File: src/rtl/awgn_pkg.sv
// Shared types and widths for the AWGN channel frame controller.
package awgn_pkg;

  localparam int SAMPLE_W      = 16;
  localparam int NOISE_W       = 12;
  localparam int FRAME_W_DEF   = 20;
  localparam int DRAIN_TMO_DEF = 64;

  typedef enum logic [1:0] {
    ST_IDLE,
    ST_RUN,
    ST_DRAIN,
    ST_DONE
  } state_e;

endpackage

File: src/rtl/awgn_sample_counter.sv
// Saturating sample counter: clear wins over increment, and the count
// never moves past the limit.
module awgn_sample_counter
  import awgn_pkg::*;
#(
  parameter int W = FRAME_W_DEF
) (
  input  logic         clk_i,
  input  logic         rst_ni,
  input  logic         clr_i,
  input  logic         inc_i,
  input  logic [W-1:0] limit_i,
  output logic [W-1:0] cnt_o
);

  logic [W-1:0] cnt_q, cnt_d;

  always_comb begin
    cnt_d = cnt_q;
    if (clr_i) begin
      cnt_d = '0;
    end else if (inc_i && (cnt_q < limit_i)) begin
      cnt_d = cnt_q + 1'b1;
    end
  end

  always_ff @(posedge clk_i or negedge rst_ni) begin
    if (!rst_ni) begin
      cnt_q <= '0;
    end else begin
      cnt_q <= cnt_d;
    end
  end

  assign cnt_o = cnt_q;

endmodule

File: src/rtl/awgn_frame_ctrl.sv
// Frame controller feeding samples into an AWGN channel and collecting its output.
// Optional noise accumulator port noise_sum_o is enabled by AWGN_CTRL_NOISE_STATS_EN.
module awgn_frame_ctrl
  import awgn_pkg::*;
#(
  parameter int FRAME_W   = FRAME_W_DEF,
  parameter int DRAIN_TMO = DRAIN_TMO_DEF
) (
  input  logic                       clk_i,
  input  logic                       rst_ni,
  input  logic                       start_i,
  input  logic [FRAME_W-1:0]         frame_len_i,
  input  logic                       src_valid_i,
  output logic                       src_ready_o,
  input  logic signed [SAMPLE_W-1:0] src_real_i,
  input  logic signed [SAMPLE_W-1:0] src_imag_i,
  output logic                       awgn_read_o,
  output logic signed [SAMPLE_W-1:0] awgn_x_real_o,
  output logic signed [SAMPLE_W-1:0] awgn_x_imag_o,
  input  logic                       awgn_busy_i,
  input  logic signed [SAMPLE_W-1:0] awgn_y_real_i,
  input  logic signed [SAMPLE_W-1:0] awgn_y_imag_i,
  input  logic signed [NOISE_W-1:0]  awgn_noise_i,
  output logic                       dst_valid_o,
  output logic                       dst_last_o,
  output logic signed [SAMPLE_W-1:0] dst_real_o,
  output logic signed [SAMPLE_W-1:0] dst_imag_o,
  output logic [FRAME_W-1:0]         in_cnt_o,
  output logic [FRAME_W-1:0]         out_cnt_o,
  output logic                       busy_o,
  output logic                       done_o,
  output logic                       err_o
`ifdef AWGN_CTRL_NOISE_STATS_EN
  ,
  output logic signed [31:0]         noise_sum_o
`endif
);

  localparam int TMO_W = $clog2(DRAIN_TMO + 1);

  state_e                state_q, state_d;
  logic [FRAME_W-1:0]    frameLen_q, frameLen_d;
  logic [TMO_W-1:0]      drainTmr_q, drainTmr_d;
  logic                  errSticky_q, errSticky_d;
  logic                  errPulse_q, errPulse_d;
  logic                  awgnRead_q, awgnRead_d;
  logic [SAMPLE_W-1:0]   xReal_q, xReal_d, xImag_q, xImag_d;
  logic                  dstValid_q, dstValid_d;
  logic                  dstLast_q, dstLast_d;
  logic [SAMPLE_W-1:0]   dstReal_q, dstReal_d, dstImag_q, dstImag_d;

  logic                  startWindow, startAccept, startReject;
  logic                  xfer, collect, lastIn, lastOut, tmoHit;
  logic [FRAME_W-1:0]    inCnt, outCnt;

  always_comb begin
    startWindow = (state_q == ST_IDLE) || (state_q == ST_DONE);
    startAccept = start_i && startWindow && (frame_len_i != '0);
    startReject = start_i && startWindow && (frame_len_i == '0);
    src_ready_o = (state_q == ST_RUN) && (inCnt < frameLen_q);
    xfer        = src_valid_i && src_ready_o;
    collect     = ((state_q == ST_RUN) || (state_q == ST_DRAIN)) &&
                  awgn_busy_i && (outCnt < frameLen_q);
    lastIn      = xfer && (inCnt == frameLen_q - 1'b1);
    lastOut     = collect && (outCnt == frameLen_q - 1'b1);
    tmoHit      = (state_q == ST_DRAIN) && !collect &&
                  (drainTmr_q == TMO_W'(DRAIN_TMO - 1));
  end

  // Transitions fire on the edge that completes the count, so DRAIN
  // is entered with in_cnt already equal to the frame length.
  always_comb begin
    state_d = state_q;
    case (state_q)
      ST_IDLE, ST_DONE: if (startAccept) state_d = ST_RUN;
      ST_RUN:           if (lastIn) state_d = ST_DRAIN;
      ST_DRAIN: begin
        if (lastOut || (outCnt == frameLen_q) || tmoHit) state_d = ST_DONE;
      end
      default:          state_d = ST_IDLE;
    endcase
  end

  always_comb begin
    frameLen_d  = startAccept ? frame_len_i : frameLen_q;
    drainTmr_d  = '0;
    if (state_q == ST_DRAIN && !collect) drainTmr_d = drainTmr_q + 1'b1;
    errSticky_d = errSticky_q;
    if (startAccept)  errSticky_d = 1'b0;
    else if (tmoHit)  errSticky_d = 1'b1;
    errPulse_d  = startReject;
    awgnRead_d  = xfer;
    xReal_d     = xfer ? src_real_i : xReal_q;
    xImag_d     = xfer ? src_imag_i : xImag_q;
    dstValid_d  = collect;
    dstLast_d   = lastOut;
    dstReal_d   = collect ? awgn_y_real_i : dstReal_q;
    dstImag_d   = collect ? awgn_y_imag_i : dstImag_q;
  end

  always_ff @(posedge clk_i or negedge rst_ni) begin
    if (!rst_ni) begin
      state_q     <= ST_IDLE;
      frameLen_q  <= '0;
      drainTmr_q  <= '0;
      errSticky_q <= 1'b0;
      errPulse_q  <= 1'b0;
      awgnRead_q  <= 1'b0;
      xReal_q     <= '0;
      xImag_q     <= '0;
      dstValid_q  <= 1'b0;
      dstLast_q   <= 1'b0;
      dstReal_q   <= '0;
      dstImag_q   <= '0;
    end else begin
      state_q     <= state_d;
      frameLen_q  <= frameLen_d;
      drainTmr_q  <= drainTmr_d;
      errSticky_q <= errSticky_d;
      errPulse_q  <= errPulse_d;
      awgnRead_q  <= awgnRead_d;
      xReal_q     <= xReal_d;
      xImag_q     <= xImag_d;
      dstValid_q  <= dstValid_d;
      dstLast_q   <= dstLast_d;
      dstReal_q   <= dstReal_d;
      dstImag_q   <= dstImag_d;
    end
  end

  awgn_sample_counter #(.W(FRAME_W)) u_in_cnt (
    .clk_i   (clk_i),
    .rst_ni  (rst_ni),
    .clr_i   (startAccept),
    .inc_i   (xfer),
    .limit_i (frameLen_q),
    .cnt_o   (inCnt)
  );

  awgn_sample_counter #(.W(FRAME_W)) u_out_cnt (
    .clk_i   (clk_i),
    .rst_ni  (rst_ni),
    .clr_i   (startAccept),
    .inc_i   (collect),
    .limit_i (frameLen_q),
    .cnt_o   (outCnt)
  );

`ifdef AWGN_CTRL_NOISE_STATS_EN
  logic signed [31:0] noiseSum_q, noiseSum_d;

  always_comb begin
    noiseSum_d = noiseSum_q;
    if (startAccept) begin
      noiseSum_d = '0;
    end else if (collect) begin
      noiseSum_d = noiseSum_q +
                   {{(32 - NOISE_W){awgn_noise_i[NOISE_W-1]}}, awgn_noise_i};
    end
  end

  always_ff @(posedge clk_i or negedge rst_ni) begin
    if (!rst_ni) begin
      noiseSum_q <= '0;
    end else begin
      noiseSum_q <= noiseSum_d;
    end
  end

  assign noise_sum_o = noiseSum_q;
`else
  logic unused_noise;
  assign unused_noise = ^awgn_noise_i;
`endif

  assign awgn_read_o   = awgnRead_q;
  assign awgn_x_real_o = xReal_q;
  assign awgn_x_imag_o = xImag_q;
  assign dst_valid_o   = dstValid_q;
  assign dst_last_o    = dstLast_q;
  assign dst_real_o    = dstReal_q;
  assign dst_imag_o    = dstImag_q;
  assign in_cnt_o      = inCnt;
  assign out_cnt_o     = outCnt;
  assign busy_o        = (state_q == ST_RUN) || (state_q == ST_DRAIN);
  assign done_o        = (state_q == ST_DONE);
  assign err_o         = errSticky_q | errPulse_q;

endmodule

File: config.mk
export PLATFORM = asap7
export DESIGN_NAME = awgn_frame_ctrl
export DESIGN_NICKNAME = d
export VERILOG_FILES = /design/src/rtl/awgn_pkg.sv /design/src/rtl/awgn_sample_counter.sv /design/src/rtl/awgn_frame_ctrl.sv
export SDC_FILE = /design/constraint.sdc
export NUM_CORES = 1
export LEC_CHECK = 0
export ABC_AREA = 1
export BUFFER_PORTS_ARGS = -buffer_cell BUFx4_ASAP7_75t_R
export CORE_MARGIN = 2
export CORE_UTILIZATION = 51
export CORNER = TC
export DETAILED_ROUTE_END_ITERATION = 10
export PLACE_DENSITY = 0.77
export SYNTH_ARGS = -nofsm -noshare
export SYNTH_HDL_FRONTEND = slang
export SYNTH_SLANG_ARGS = --single-unit
File: constraint.sdc
# times in ps, capacitances in fF
create_clock -name clk_i -period 386 [get_ports clk_i]
set_input_delay 96.5 -clock clk_i [delete_from_list [all_inputs] [get_ports clk_i]]
set_output_delay 96.5 -clock clk_i [all_outputs]
set_load 5 [all_outputs]
# After elaboration in Yosys (flattened, before gate mapping)
# Index checks and enable logic that the tools add are counted.
# W data, S select, Z words.
# classes
addsub,4
n_lt_le_gt_ge,2
eq_ne,10
muxes,11
bitwise,1
n_reduce_logical,26
# op_table
cell,n
$mux W20,4
$eq A20 B20 Y1,3
$add A20 B1 Y20 const B,2
$lt A20 B20 Y1,2
$logic_not A20 Y1,1
$reduce_bool A20 Y1,1
$sub A20 B1 Y20 const B,1
$logic_and A1 B1 Y1,13
$add A7 B1 Y7 const B,1
$eq A7 B6 Y1 const B,1
$mux W7,1
$mux W2,3
$pmux W2 S3,1
$reduce_bool A2 Y1,3
$eq A2 B2 Y1 const B,2
$logic_or A1 B1 Y1,4
$ne A2 B2 Y1 const B,2
$reduce_and A3 Y1,1
$eq A2 B1 Y1 const B,1
$logic_not A2 Y1,1
$mux W1,2
$ne A2 B1 Y1 const B,1
$reduce_or A2 Y1,1
$logic_not A1 Y1,1
$or A1 B1 Y1,1
# totals
reg_bits,138
input_bits,101
out_inout_bits,111
word_cells,68

# Depth between registers and ports, before layout
# Gate-level depths: netlist of run 1.
# depth
depth_word,10
mapped_depth,15
depth_no_buf,14

# By module
# A second synthesis of run 1 with hierarchy kept.
# hier_totals
cells_unflattened,1389
hier_area_um2,172.175
# modules_own_cells
mod,instances,cells_each,area_each_um2,seq_area_each_um2
awgn_frame_ctrl,1,791,101.112,37.150
awgn_sample_counter,2,299,35.531,7.582

# Worst setup path before layout of run 1
# Ideal clock, no wire load.
# synth_path
path_kind,register to register
startpoint,reg frameLen_q[0]
endpoint,reg state_q[0]
setup_time_ps,21.5
arrival_ps,381.3
t_required_ps,364.5
path_slack_ps,-16.8
stages_incl_launch_ff,15
n_path_buf,1
path_cell_list,DFFASRHQNx1 > BUFx12f > NAND2x2 > NOR2x2 > NAND2x2 > NOR2x2 > NAND2x1 > XNOR2x2 > NAND2x1 > NOR3x1 > NAND2x1 > NOR2x1 > OAI21x1 > OAI21x1 > NAND2x2
# synth_via
elab_chain_len,8
word_cells_on_any_way,19
classes_between,1 x add/sub; 2 x order compare; 5 x eq/ne; 11 x reduce/logical
# synth_rtl
item,line_no,source
"start, declared",awgn_frame_ctrl.sv:42,"logic [FRAME_W-1:0] frameLen_q, frameLen_d;"
"start signal, assigned",awgn_frame_ctrl.sv:117,frameLen_q <= frameLen_d;
branches (longest 7 deep; another with $sub A20 B1 Y20),--,
$reduce_and A3 Y1 (no line) *,--,
"end signal, assigned",awgn_frame_ctrl.sv:116,state_q <= state_d;
"end, declared",awgn_frame_ctrl.sv:41,"state_e state_q, state_d;"
# Every way passes the cells marked *.
# A chain may end at the register's enable or synchronous reset.

# Worst setup path in the final report of run 1
# layout_path
startpoint,reg frameLen_q[18]
endpoint,out src_ready_o
# layout_via
elab_chain_len,2
# layout_rtl
item,line_no,source
$lt A20 B20 Y1,awgn_frame_ctrl.sv:60,src_ready_o = (state_q == ST_RUN) && (inCnt < frameLen_q);
$logic_and A1 B1 Y1,awgn_frame_ctrl.sv:60,
"end, declared",awgn_frame_ctrl.sv:14,"output logic src_ready_o,"
# No other way between the ends.

==> results of run 1 <==
==> what timing repair did <==
item,CTS,global route
setup buffers,22,17
gates cloned,0,1
resized for setup,9,36
endpoints found under the setup margin,7,70
pin swaps,13,29
==> cell families after synthesis <==
kind of cell | Yosys count | share of synthesized area
AOI/OAI and AO/OA | 186 | 0.143
DFF | 138 | 0.395
and+or+nand+nor | 389 | 0.283
xor gates and xnor gates | 69 | 0.0838
buffers and inverters | 210 | 0.0834
other | 1 | 0.000330
adders and majority gates | 12 | 0.0119
==> synthesized netlist by cell type, types with 5 or more instances <==
cell	count
BUFx2	33
AOI211x1	5
NOR2x1	149
AOI21x1	26
NOR3x1	8
AND2x2	48
DFFASRHQNx1	138
OAI21x1	31
NAND3x1	16
NAND2x1	81
AND3x1	34
XOR2x2	39
BUFx3	9
OA211x2	5
AO21x1	101
INVx1	159
OR4x1	11
XNOR2x2	27
OA21x2	14
INVx2	6
OR3x1	23
MAJx2	12
==> power by group through the flow <==
stage / Sequential [mW] / Combinational, mW / Clock [mW]
after global routing: 0.468 / 0.667 / 0.425
after detailed placement: 0.471 / 0.627 / 0
after global placement: 0.471 / 0.622 / 0
after CTS: 0.464 / 0.633 / 0.411
after floorplan: 0.462 / 0.448 / 0
final: 0.464 / 0.640 / 0.411
==> final cells by class <==
| cell class | instances | area, um^2 | area share |
|---|---|---|---|
| Multi-Input combinational cell | 656 | 70.3 | 0.395 |
| Timing Repair Buffer | 332 | 33.8 | 0.190 |
| Inverter | 165 | 7.39 | 0.0415 |
| Tie cell | 138 | 6.04 | 0.0339 |
| Clock inverter | 12 | 1.09 | 0.00613 |
| Sequential cell | 138 | 52.3 | 0.293 |
| Tap cell | 118 | 3.44 | 0.0193 |
| Clock buffer | 20 | 3.85 | 0.0216 |
==> critical path: stages (launching register included) <==
cell         delay [ps]
DFFASRHQNx1          63
BUFx3                26
XOR2x2               38
NOR2x2               14
NAND3x1              22
NOR2x1               22
NAND2x1              17
OAI21x1              15
NOR2x1               21
BUFx6f               24
==> registers in the layout (all words and copies together), names as in the netlist, 2 cells and up <==
signal / count
state_q: 2
dst_imag_o: 16
awgn_x_real_o: 16
awgn_x_imag_o: 16
u_out_cnt.cnt_o: 20
drainTmr_q: 7
u_in_cnt.cnt_o: 20
frameLen_q: 20
dst_real_o: 16
==> final timing paths <==
check / to / from / slack (ps) / cells past startpoint
max reg2reg: state_q[0]$_DFFE_PN0P_ / frameLen_q[10]$_DFFE_PN0P_ / 0.6 / 16
min: dst_real_o[8]$_DFFE_PN0P_ / rst_ni / 26 / 1
min reg2reg: drainTmr_q[5]$_DFF_PN0_ / drainTmr_q[5]$_DFF_PN0_ / 71 / 2
min in group clk_i: errPulse_q$_DFF_PN0_ / start_i / 35 / 2
max in group asynchronous: u_in_cnt.cnt_o[7]$_DFFE_PN0P_ / rst_ni / 257 / 2
max: src_ready_o / frameLen_q[18]$_DFFE_PN0P_ / -59 / 9
==> stage by stage <==
| step | std cells | worst slack, ps | power (mW) |
|---|---|---|---|
| floorplan | 1142 | -14.0 | 0.911 |
| global placement | 1507 | -0.800 | 1.09 |
| detailed placement | 1507 | -4.92 | 1.10 |
| CTS | 1561 | -61.4 | 1.51 |
| global route | 1579 | -73.0 | 1.56 |
| finish | 1579 | -59.0 | 1.52 |
==> routing by layer <==
metal | vias to the layer above | part of all wire | global-route usage
M2 | 5469 | 0.36 | 0.198
M4 | 75 | 0.14 | 0.0541
M5 | 0 | 0.021 | 0.0187
M6 | 0 | 0 | 0
M7 | - | 0 | 0
M3 | 636 | 0.48 | 0.184
M1 | 3890 | - | -
==> flow_summary.toml, run 1 <==
[yosys]
syn_avg_cell_area_um2 = 0.132
ys_warn_count = 1
synth-seq-cells = 138
syn_area_um2 = 133
synthCells = 1005
synthTopCellsByArea = "DFFASRHQNx1, NOR2x1, AO21x1"
synth_top_cell_area_share = 0.395
synth.distinct_cells = 38
yosysTopAreaCell = "DFFASRHQNx1"
synth_async_sr_flop_share = 1.00
synth_seq_area_share = 0.395
synth_ff_type = "DFFASRHQNx1"

[flow_run]
drv_cap = 0

[finish]
n_antenna_cell = 0
fillCellCount = 1310
drive_gt1_frac = 0.373
utilization = 0.698
final_common_cell = "BUFx4"
area_delta_synth_final_pct = 34.5
mostFrequentLayoutCells = "BUFx4, INVx1, NOR2x1, DFFASRHQNx1, TIEHIx1"
nets = 1549
fin_area_um2 = 178

[cts]
htreeDepth = 4
clockBufferDepth = 2
hold_buffers = 0
clock-root-buffer = "BUFx4"
cts.sinks = 138
numCtsBuffers = 17
cts_tree = "built"
clk_pin_slew_ps = 16
clk_latency_ps = 86

[floorplan]
die-area_um2 = 405
rows = 59
core_area_um2 = 255
die_x_um = 20.1
die_h_um = 20.1
io_pins = 212
start_util = 0.519

[detailed_routing]
antenna_left = 0
drt-initial-drc-count = 190
vias_per_cell = 6.38
totalWireLength_mm = 3.17
drc = 0
m4_length_um = 454
vias = 10070
drt-m2-wl_mm = 1.13
firstDrtPassIters = 4
dr_wl_m3_mm = 1.52
drt-wirelength-per-cell_um = 2.01

[sta]
finalMaxSlewViolations = 0
worst_slack_ps = -59.0
setup_tns_ps = -59.0
min_period_over_period = 1.15
final-hold-violation-count = 0
relSlewSlack = 0.676
rsz0062_at_grt = "true"
hold_slack_ps = 25.6
fin_crit_ps = 445
tightest_slew_ps = 104
setup_viol = 1
fin_skew_ps = 6.34
max_clock_freq_ghz = 2.25

[global_route]
grt_pass1_wl_mm = 4.88
grt_pass1_vias = 9364
gr-total-overflow = 0
grt_start_max_net_pins = 42
grt_use_total = 0.0929

[worst_setup_path]
crit_arrival_ps = 349
cp_max_fo = 2
criticalPathCategory = "flip-flop to output port"
worstPathRequired_ps = 290
worstSetupEndpointType = "output port"
start_kind = "flip-flop"

[pwr]
switching_power_uw = 584
p_clk_frac = 0.271
p_comb_frac = 0.423
switching_share = 0.385
intPower_uw = 931
powerDensity_nw_per_um2 = 8500
p_leak_nw = 160
ir_drop_mv = 4.26
p_seq_frac = 0.306

[hold_path]
hp-class = "input port to async pin"

[run_status]
status = "complete, but fails checks"
violations = "negative setup slack"

[placement]
post_dp_cell_area_um2 = 168
hpwl_mm = 2.54
io_buffer_count = 199
gp_congestion = 0.582
No activity file was read; power rests on OpenSTA's default activity.
==> run 2: changes to the inputs <==
--- a/config.mk
+++ b/config.mk
@@ -7,11 +7,12 @@
 export LEC_CHECK = 0
 export ABC_AREA = 1
 export BUFFER_PORTS_ARGS = -buffer_cell BUFx4_ASAP7_75t_R
-export CORE_MARGIN = 2
+export CORE_MARGIN = 1.2
 export CORE_UTILIZATION = 51
 export CORNER = TC
 export DETAILED_ROUTE_END_ITERATION = 10
 export PLACE_DENSITY = 0.77
+export SKIP_LAST_GASP = 1
 export SYNTH_ARGS = -nofsm -noshare
 export SYNTH_HDL_FRONTEND = slang
 export SYNTH_SLANG_ARGS = --single-unit
==> run 2 against run 1 <==
The run still ends with negative setup slack unresolved. Sequential share of layout area shrank 0.60 points. Global-route usage grew 1.2 points. Cell count grew 1.9%. Critical path depth shrank 2. Clock-buffer cell count shrank 2. Sequential power is essentially flat. Sequential cell count is the same. Clock power shrank 2%. Cell area grew 2.1%. Worst setup slack gained 11 ps. Die area shrank 15%. Hold slack gained 10 ps. Critical endpoint unchanged.
==> flow_summary.toml, run 2 (synthesis results as in run 1) <==
[run_status]
status = "complete, but fails checks"
violations = "negative setup slack"

[finish]
fillCellCount = 1253
nets = 1579
n_antenna_cell = 0
mostFrequentLayoutCells = "BUFx4, INVx1, NOR2x1, DFFASRHQNx1, TIEHIx1"
utilization = 0.712
final_common_cell = "BUFx4"
area_delta_synth_final_pct = 37.3
drive_gt1_frac = 0.394

[cts]
hold_buffers = 0
clk_latency_ps = 85
clock-root-buffer = "BUFx4"
clk_pin_slew_ps = 18
numCtsBuffers = 17
clockBufferDepth = 2
cts.sinks = 138
htreeDepth = 4
cts_tree = "built"

[floorplan]
die_x_um = 18.5
rows = 59
core_area_um2 = 255
start_util = 0.519
die_h_um = 18.5
io_pins = 212
die-area_um2 = 343

[flow_run]
drv_cap = 0

[sta]
hold_slack_ps = 36.0
setup_viol = 8
fin_skew_ps = 5.90
setup_tns_ps = -69.4
worst_slack_ps = -48.5
relSlewSlack = 0.390
final-hold-violation-count = 0
tightest_slew_ps = 195
max_clock_freq_ghz = 2.30
finalMaxSlewViolations = 0
fin_crit_ps = 434
rsz0062_at_grt = "true"
min_period_over_period = 1.13

[detailed_routing]
drt-initial-drc-count = 221
vias_per_cell = 6.36
drc = 0
antenna_left = 0
vias = 10232
firstDrtPassIters = 4
totalWireLength_mm = 3.05
drt-wirelength-per-cell_um = 1.90

[hold_path]
holdPathEnd = "errPulse_q$_DFF_PN0_"
hp-class = "input port to flip-flop"
hold_depth = 2
min_from = "start_i"

[placement]
io_buffer_count = 199
hpwl_mm = 2.37
gp_congestion = 0.576
dp_slack_ps = -11.3

[worst_setup_path]
worstPathRequired_ps = 290
reg2reg_from = "frameLen_q[18]$_DFFE_PN0P_"
start_kind = "flip-flop"
worst_r2r_path_depth = 13
worstSetupEndpointType = "output port"
rr_endpoint = "u_in_cnt.cnt_o[17]$_DFFE_PN0P_"
cp_max_fo = 4
criticalPathCategory = "flip-flop to output port"
crit_arrival_ps = 338
rrSetupSlack_ps = -8

[global_route]
grt_pass1_wl_mm = 4.64
gr-total-overflow = 0
grt_start_max_net_pins = 66
grt_use_total = 0.105
grt_pass1_vias = 9416

[pwr]
p_leak_nw = 166
ir_drop_mv = 5.43
p_total_mw = 1.52
powerDensity_nw_per_um2 = 8370
==> run 2: cell count changes in the layout (fill, tap and decap cells not counted), moves of 3 or more <==
cell     delta
BUFx3      +24
BUFx6f      +8
NAND2x1     -3
NAND2x2     +3
NOR2x1      -6
NOR2x2      +6
==> run 2: layout make-up <==
type | count | area (um^2) | area share
tie | 138 | 6.04 | 0.0332
inverter | 165 | 7.41 | 0.0407
tap | 118 | 3.44 | 0.0189
clock inverter | 14 | 1.82 | 0.0100
timing repair buffer | 362 | 36.6 | 0.201
clock buffer | 18 | 3.44 | 0.0189
sequential | 138 | 52.3 | 0.287
multi-input combinational | 656 | 71.0 | 0.390
==> run 2: worst max path at each step <==
| stage | from | end | slack (ps) | cells after the start |
|---|---|---|---|---|
| final | frameLen_q[12]$_DFFE_PN0P_ | src_ready_o | -48 | 7 |
| after global routing | frameLen_q[18]$_DFFE_PN0P_ | src_ready_o | -60 | 8 |
| after CTS | frameLen_q[18]$_DFFE_PN0P_ | src_ready_o | -49 | 8 |
| after detailed placement | frameLen_q[8]$_DFFE_PN0P_ | state_q[0]$_DFFE_PN0P_ | -11 | 13 |
| after global placement | frameLen_q[7]$_DFFE_PN0P_ | state_q[0]$_DFFE_PN0P_ | -4 | 13 |
| after floorplan | frameLen_q[0]$_DFFE_PN0P_ | state_q[0]$_DFFE_PN0P_ | -14 | 14 |
==> run 2: where the power goes <==
part	switching (mW)	internal (mW)	total, mW
Clock	0.198	0.205	0.403
Sequential	0.0501	0.413	0.463
Combinational	0.346	0.311	0.657
==> run 2: stage by stage <==
| step | instance area [um^2] | instances |
|---|---|---|
| floorplan | 139 | 1142 |
| CTS | 176 | 1568 |
| global placement | 167 | 1505 |
| global route | 182 | 1609 |
| detailed placement | 167 | 1505 |
| finish | 182 | 1609 |
==> run 2: repair_timing <==
item	CTS	global route
setup buffers	32	41
pin swaps	23	51
setup endpoints to repair	10	94
hold endpoints to repair	0	0
resized for setup	20	50
cloned	0	2
==> run 2: critical path, stage by stage, from the launching register on <==
cell and delay [ps]:
DFFASRHQNx1 76, XOR2x2 37, OR4x1 37, NOR2x1 19, NAND2x1 13, OAI21x1 24
NOR2x2 20, BUFx6f 23
==> run 2: routing by layer <==
metal	share of wire	GRT usage	vias up	wire length [um]
M7	0	0	-	0
M1	-	-	3949	-
M6	0	0	0	0
M4	0.13	0.0447	74	393
M3	0.49	0.217	637	1510
M5	0.021	0.0217	2	65
M2	0.36	0.228	5570	1090
==> run 3: changes to the inputs <==
--- a/config.mk
+++ b/config.mk
@@ -11,6 +11,7 @@
 export CORE_UTILIZATION = 51
 export CORNER = TC
 export DETAILED_ROUTE_END_ITERATION = 10
+export GPL_TIMING_DRIVEN = 0
 export PLACE_DENSITY = 0.77
 export SKIP_LAST_GASP = 1
 export SYNTH_ARGS = -nofsm -noshare
==> run 3 against run 2 <==
Register-to-register slack worse by 8 ps. The run still ends with negative setup slack unresolved. Clock skew up 1.5 ps. Clock-buffer cell count unchanged. Worst setup slack worse by 5.5 ps. Cell area down 1.0%. Routed wire length up 2.8%. Combinational power up 0.8%. Fmax down 1.2%.
==> flow_summary.toml, run 3 (synthesis results as in run 1) <==
[run_status]
status = "complete, but fails checks"
violations = "negative setup slack"

[sta]
hold_slack_ps = 28.1
min_period_over_period = 1.14
tightest_slew_ps = 103
worst_slack_ps = -53.9
setup_viol = 14
rsz0062_at_grt = "true"
relSlewSlack = 0.677
finalMaxSlewViolations = 0
final-hold-violation-count = 0
fin_crit_ps = 440
fin_skew_ps = 7.37
max_clock_freq_ghz = 2.27

[finish]
nets = 1550
final_common_cell = "BUFx4"
area_delta_synth_final_pct = 35.9
multi_input_area_um2 = 71.3
ff_latch_area_um2 = 52.3
fin_area_um2 = 180
mostFrequentLayoutCells = "BUFx4, INVx1, DFFASRHQNx1, TIEHIx1, NOR2x1"
drive_gt1_frac = 0.383
n_antenna_cell = 0
fillCellCount = 1268

[placement]
post_dp_cell_area_um2 = 163
io_buffer_count = 199
gp_congestion = 0.563
hpwl_mm = 2.40
dp_slack_ps = -43.6

[worst_setup_path]
criticalPathCategory = "flip-flop to output port"
start_kind = "flip-flop"
worstSetupEndpointType = "output port"
path_common_cell = "NOR2x2"
cpPeakStageDelay_ps = 72
worstPathRequired_ps = 290
crit_chain = "XOR2x2 > NOR2x2 > NAND3x1 > NOR2x1 > BUFx3 > AND2x4 > NOR2x2 > BUFx6f"
crit_arrival_ps = 343
reg2reg_from = "frameLen_q[11]$_DFFE_PN0P_"
cp_max_fo = 3
critPathSlowestCell = "DFFASRHQNx1"
cp-startpoint = "frameLen_q[18]$_DFFE_PN0P_"

[detailed_routing]
drt-wirelength-per-cell_um = 1.99
dr_wl_m3_mm = 1.53
drc = 0
drt-initial-drc-count = 141
vias = 10232
m4_length_um = 412
firstDrtPassIters = 4
vias_per_cell = 6.48
drt-m2-wl_mm = 1.10
totalWireLength_mm = 3.14
antenna_left = 0

[hold_path]
hp-class = "input port to async pin"

[global_route]
grt_pass1_vias = 9347
gr-total-overflow = 0
grt_pass1_wl_mm = 4.83
grt_use_total = 0.109
grt_start_max_net_pins = 57

[floorplan]
rows = 59
start_util = 0.519
die_x_um = 18.5
die_h_um = 18.5
io_pins = 212
die-area_um2 = 343
core_area_um2 = 255

[cts]
clk_pin_slew_ps = 17
cts_tree = "built"
clock-root-buffer = "BUFx4"
numCtsBuffers = 17
clockBufferDepth = 2
clk_latency_ps = 87
htreeDepth = 4
hold_buffers = 0
cts.sinks = 138

[flow_run]
drv_cap = 0

[pwr]
ir_drop_mv = 3.98
powerDensity_nw_per_um2 = 8490
p_leak_nw = 160
p_total_mw = 1.53
run 3: layout make-up:
class / count / share of cell area
tie cells: 138 / 0.0335
repair buffers: 290 / 0.165
well taps: 118 / 0.0191
flip-flops and latches: 138 / 0.290
plain buffers: 42 / 0.0252
clock inverters: 14 / 0.0101
multi-input cells: 657 / 0.396
clock buffers: 18 / 0.0197
inverters: 165 / 0.0416
run 3: what timing repair did:
item / in CTS / in global routing
setup buffers: 45 / 43
pin swaps: 22 / 36
hold endpoints to repair: 0 / 0
gates cloned: 2 / 0
endpoints found under the setup margin: 76 / 53
resized for setup: 43 / 45
run 3: routing by layer:
metal	global-route usage	part of all wire
M6	0	0
M2	0.242	0.35
M4	0.0459	0.13
M3	0.222	0.49
M7	0	0
M5	0.0221	0.028
run 3: critical path: cells and delay by family, from the launching register on:
kind | cells | cell delay (ps)
simple gates | 5 | 92
xor+xnor | 1 | 47
flops | 1 | 72
buf+inv | 2 | 45
run 3: path summary, 6_finish.rpt:
| path | cells after the start | endpoint | slack, ps |
|---|---|---|---|
| max in group asynchronous | 2 | u_in_cnt.cnt_o[5]$_DFFE_PN0P_ | 251 |
| min in group clk_i | 2 | awgn_x_imag_o[12]$_DFFE_PN0P_ | 36 |
| worst min-delay path | 1 | drainTmr_q[2]$_DFF_PN0_ | 28 |
| worst max register to register | 15 | state_q[0]$_DFFE_PN0P_ | -16 |
| worst min register to register | 2 | drainTmr_q[1]$_DFF_PN0_ | 70 |
| worst max-delay path | 8 | src_ready_o | -54 |
run 3: where the power goes:
group          leakage [nW]  internal, mW  total, mW  switching [mW]
logic                   128         0.309      0.662           0.353
registers              24.8         0.413      0.455          0.0427
clock network          6.99         0.211      0.412           0.201
run 3: metrics by stage:
step	utilization	TNS [ps]	cells
2_1_floorplan	-	-22.3	1142
5_1_grt	0.705	-513	1580
3_3_place_gp	0.635	-1245	1459
4_1_cts	0.682	-102	1539
3_5_place_dp	0.639	-1324	1461
6_report	0.705	-135	1580
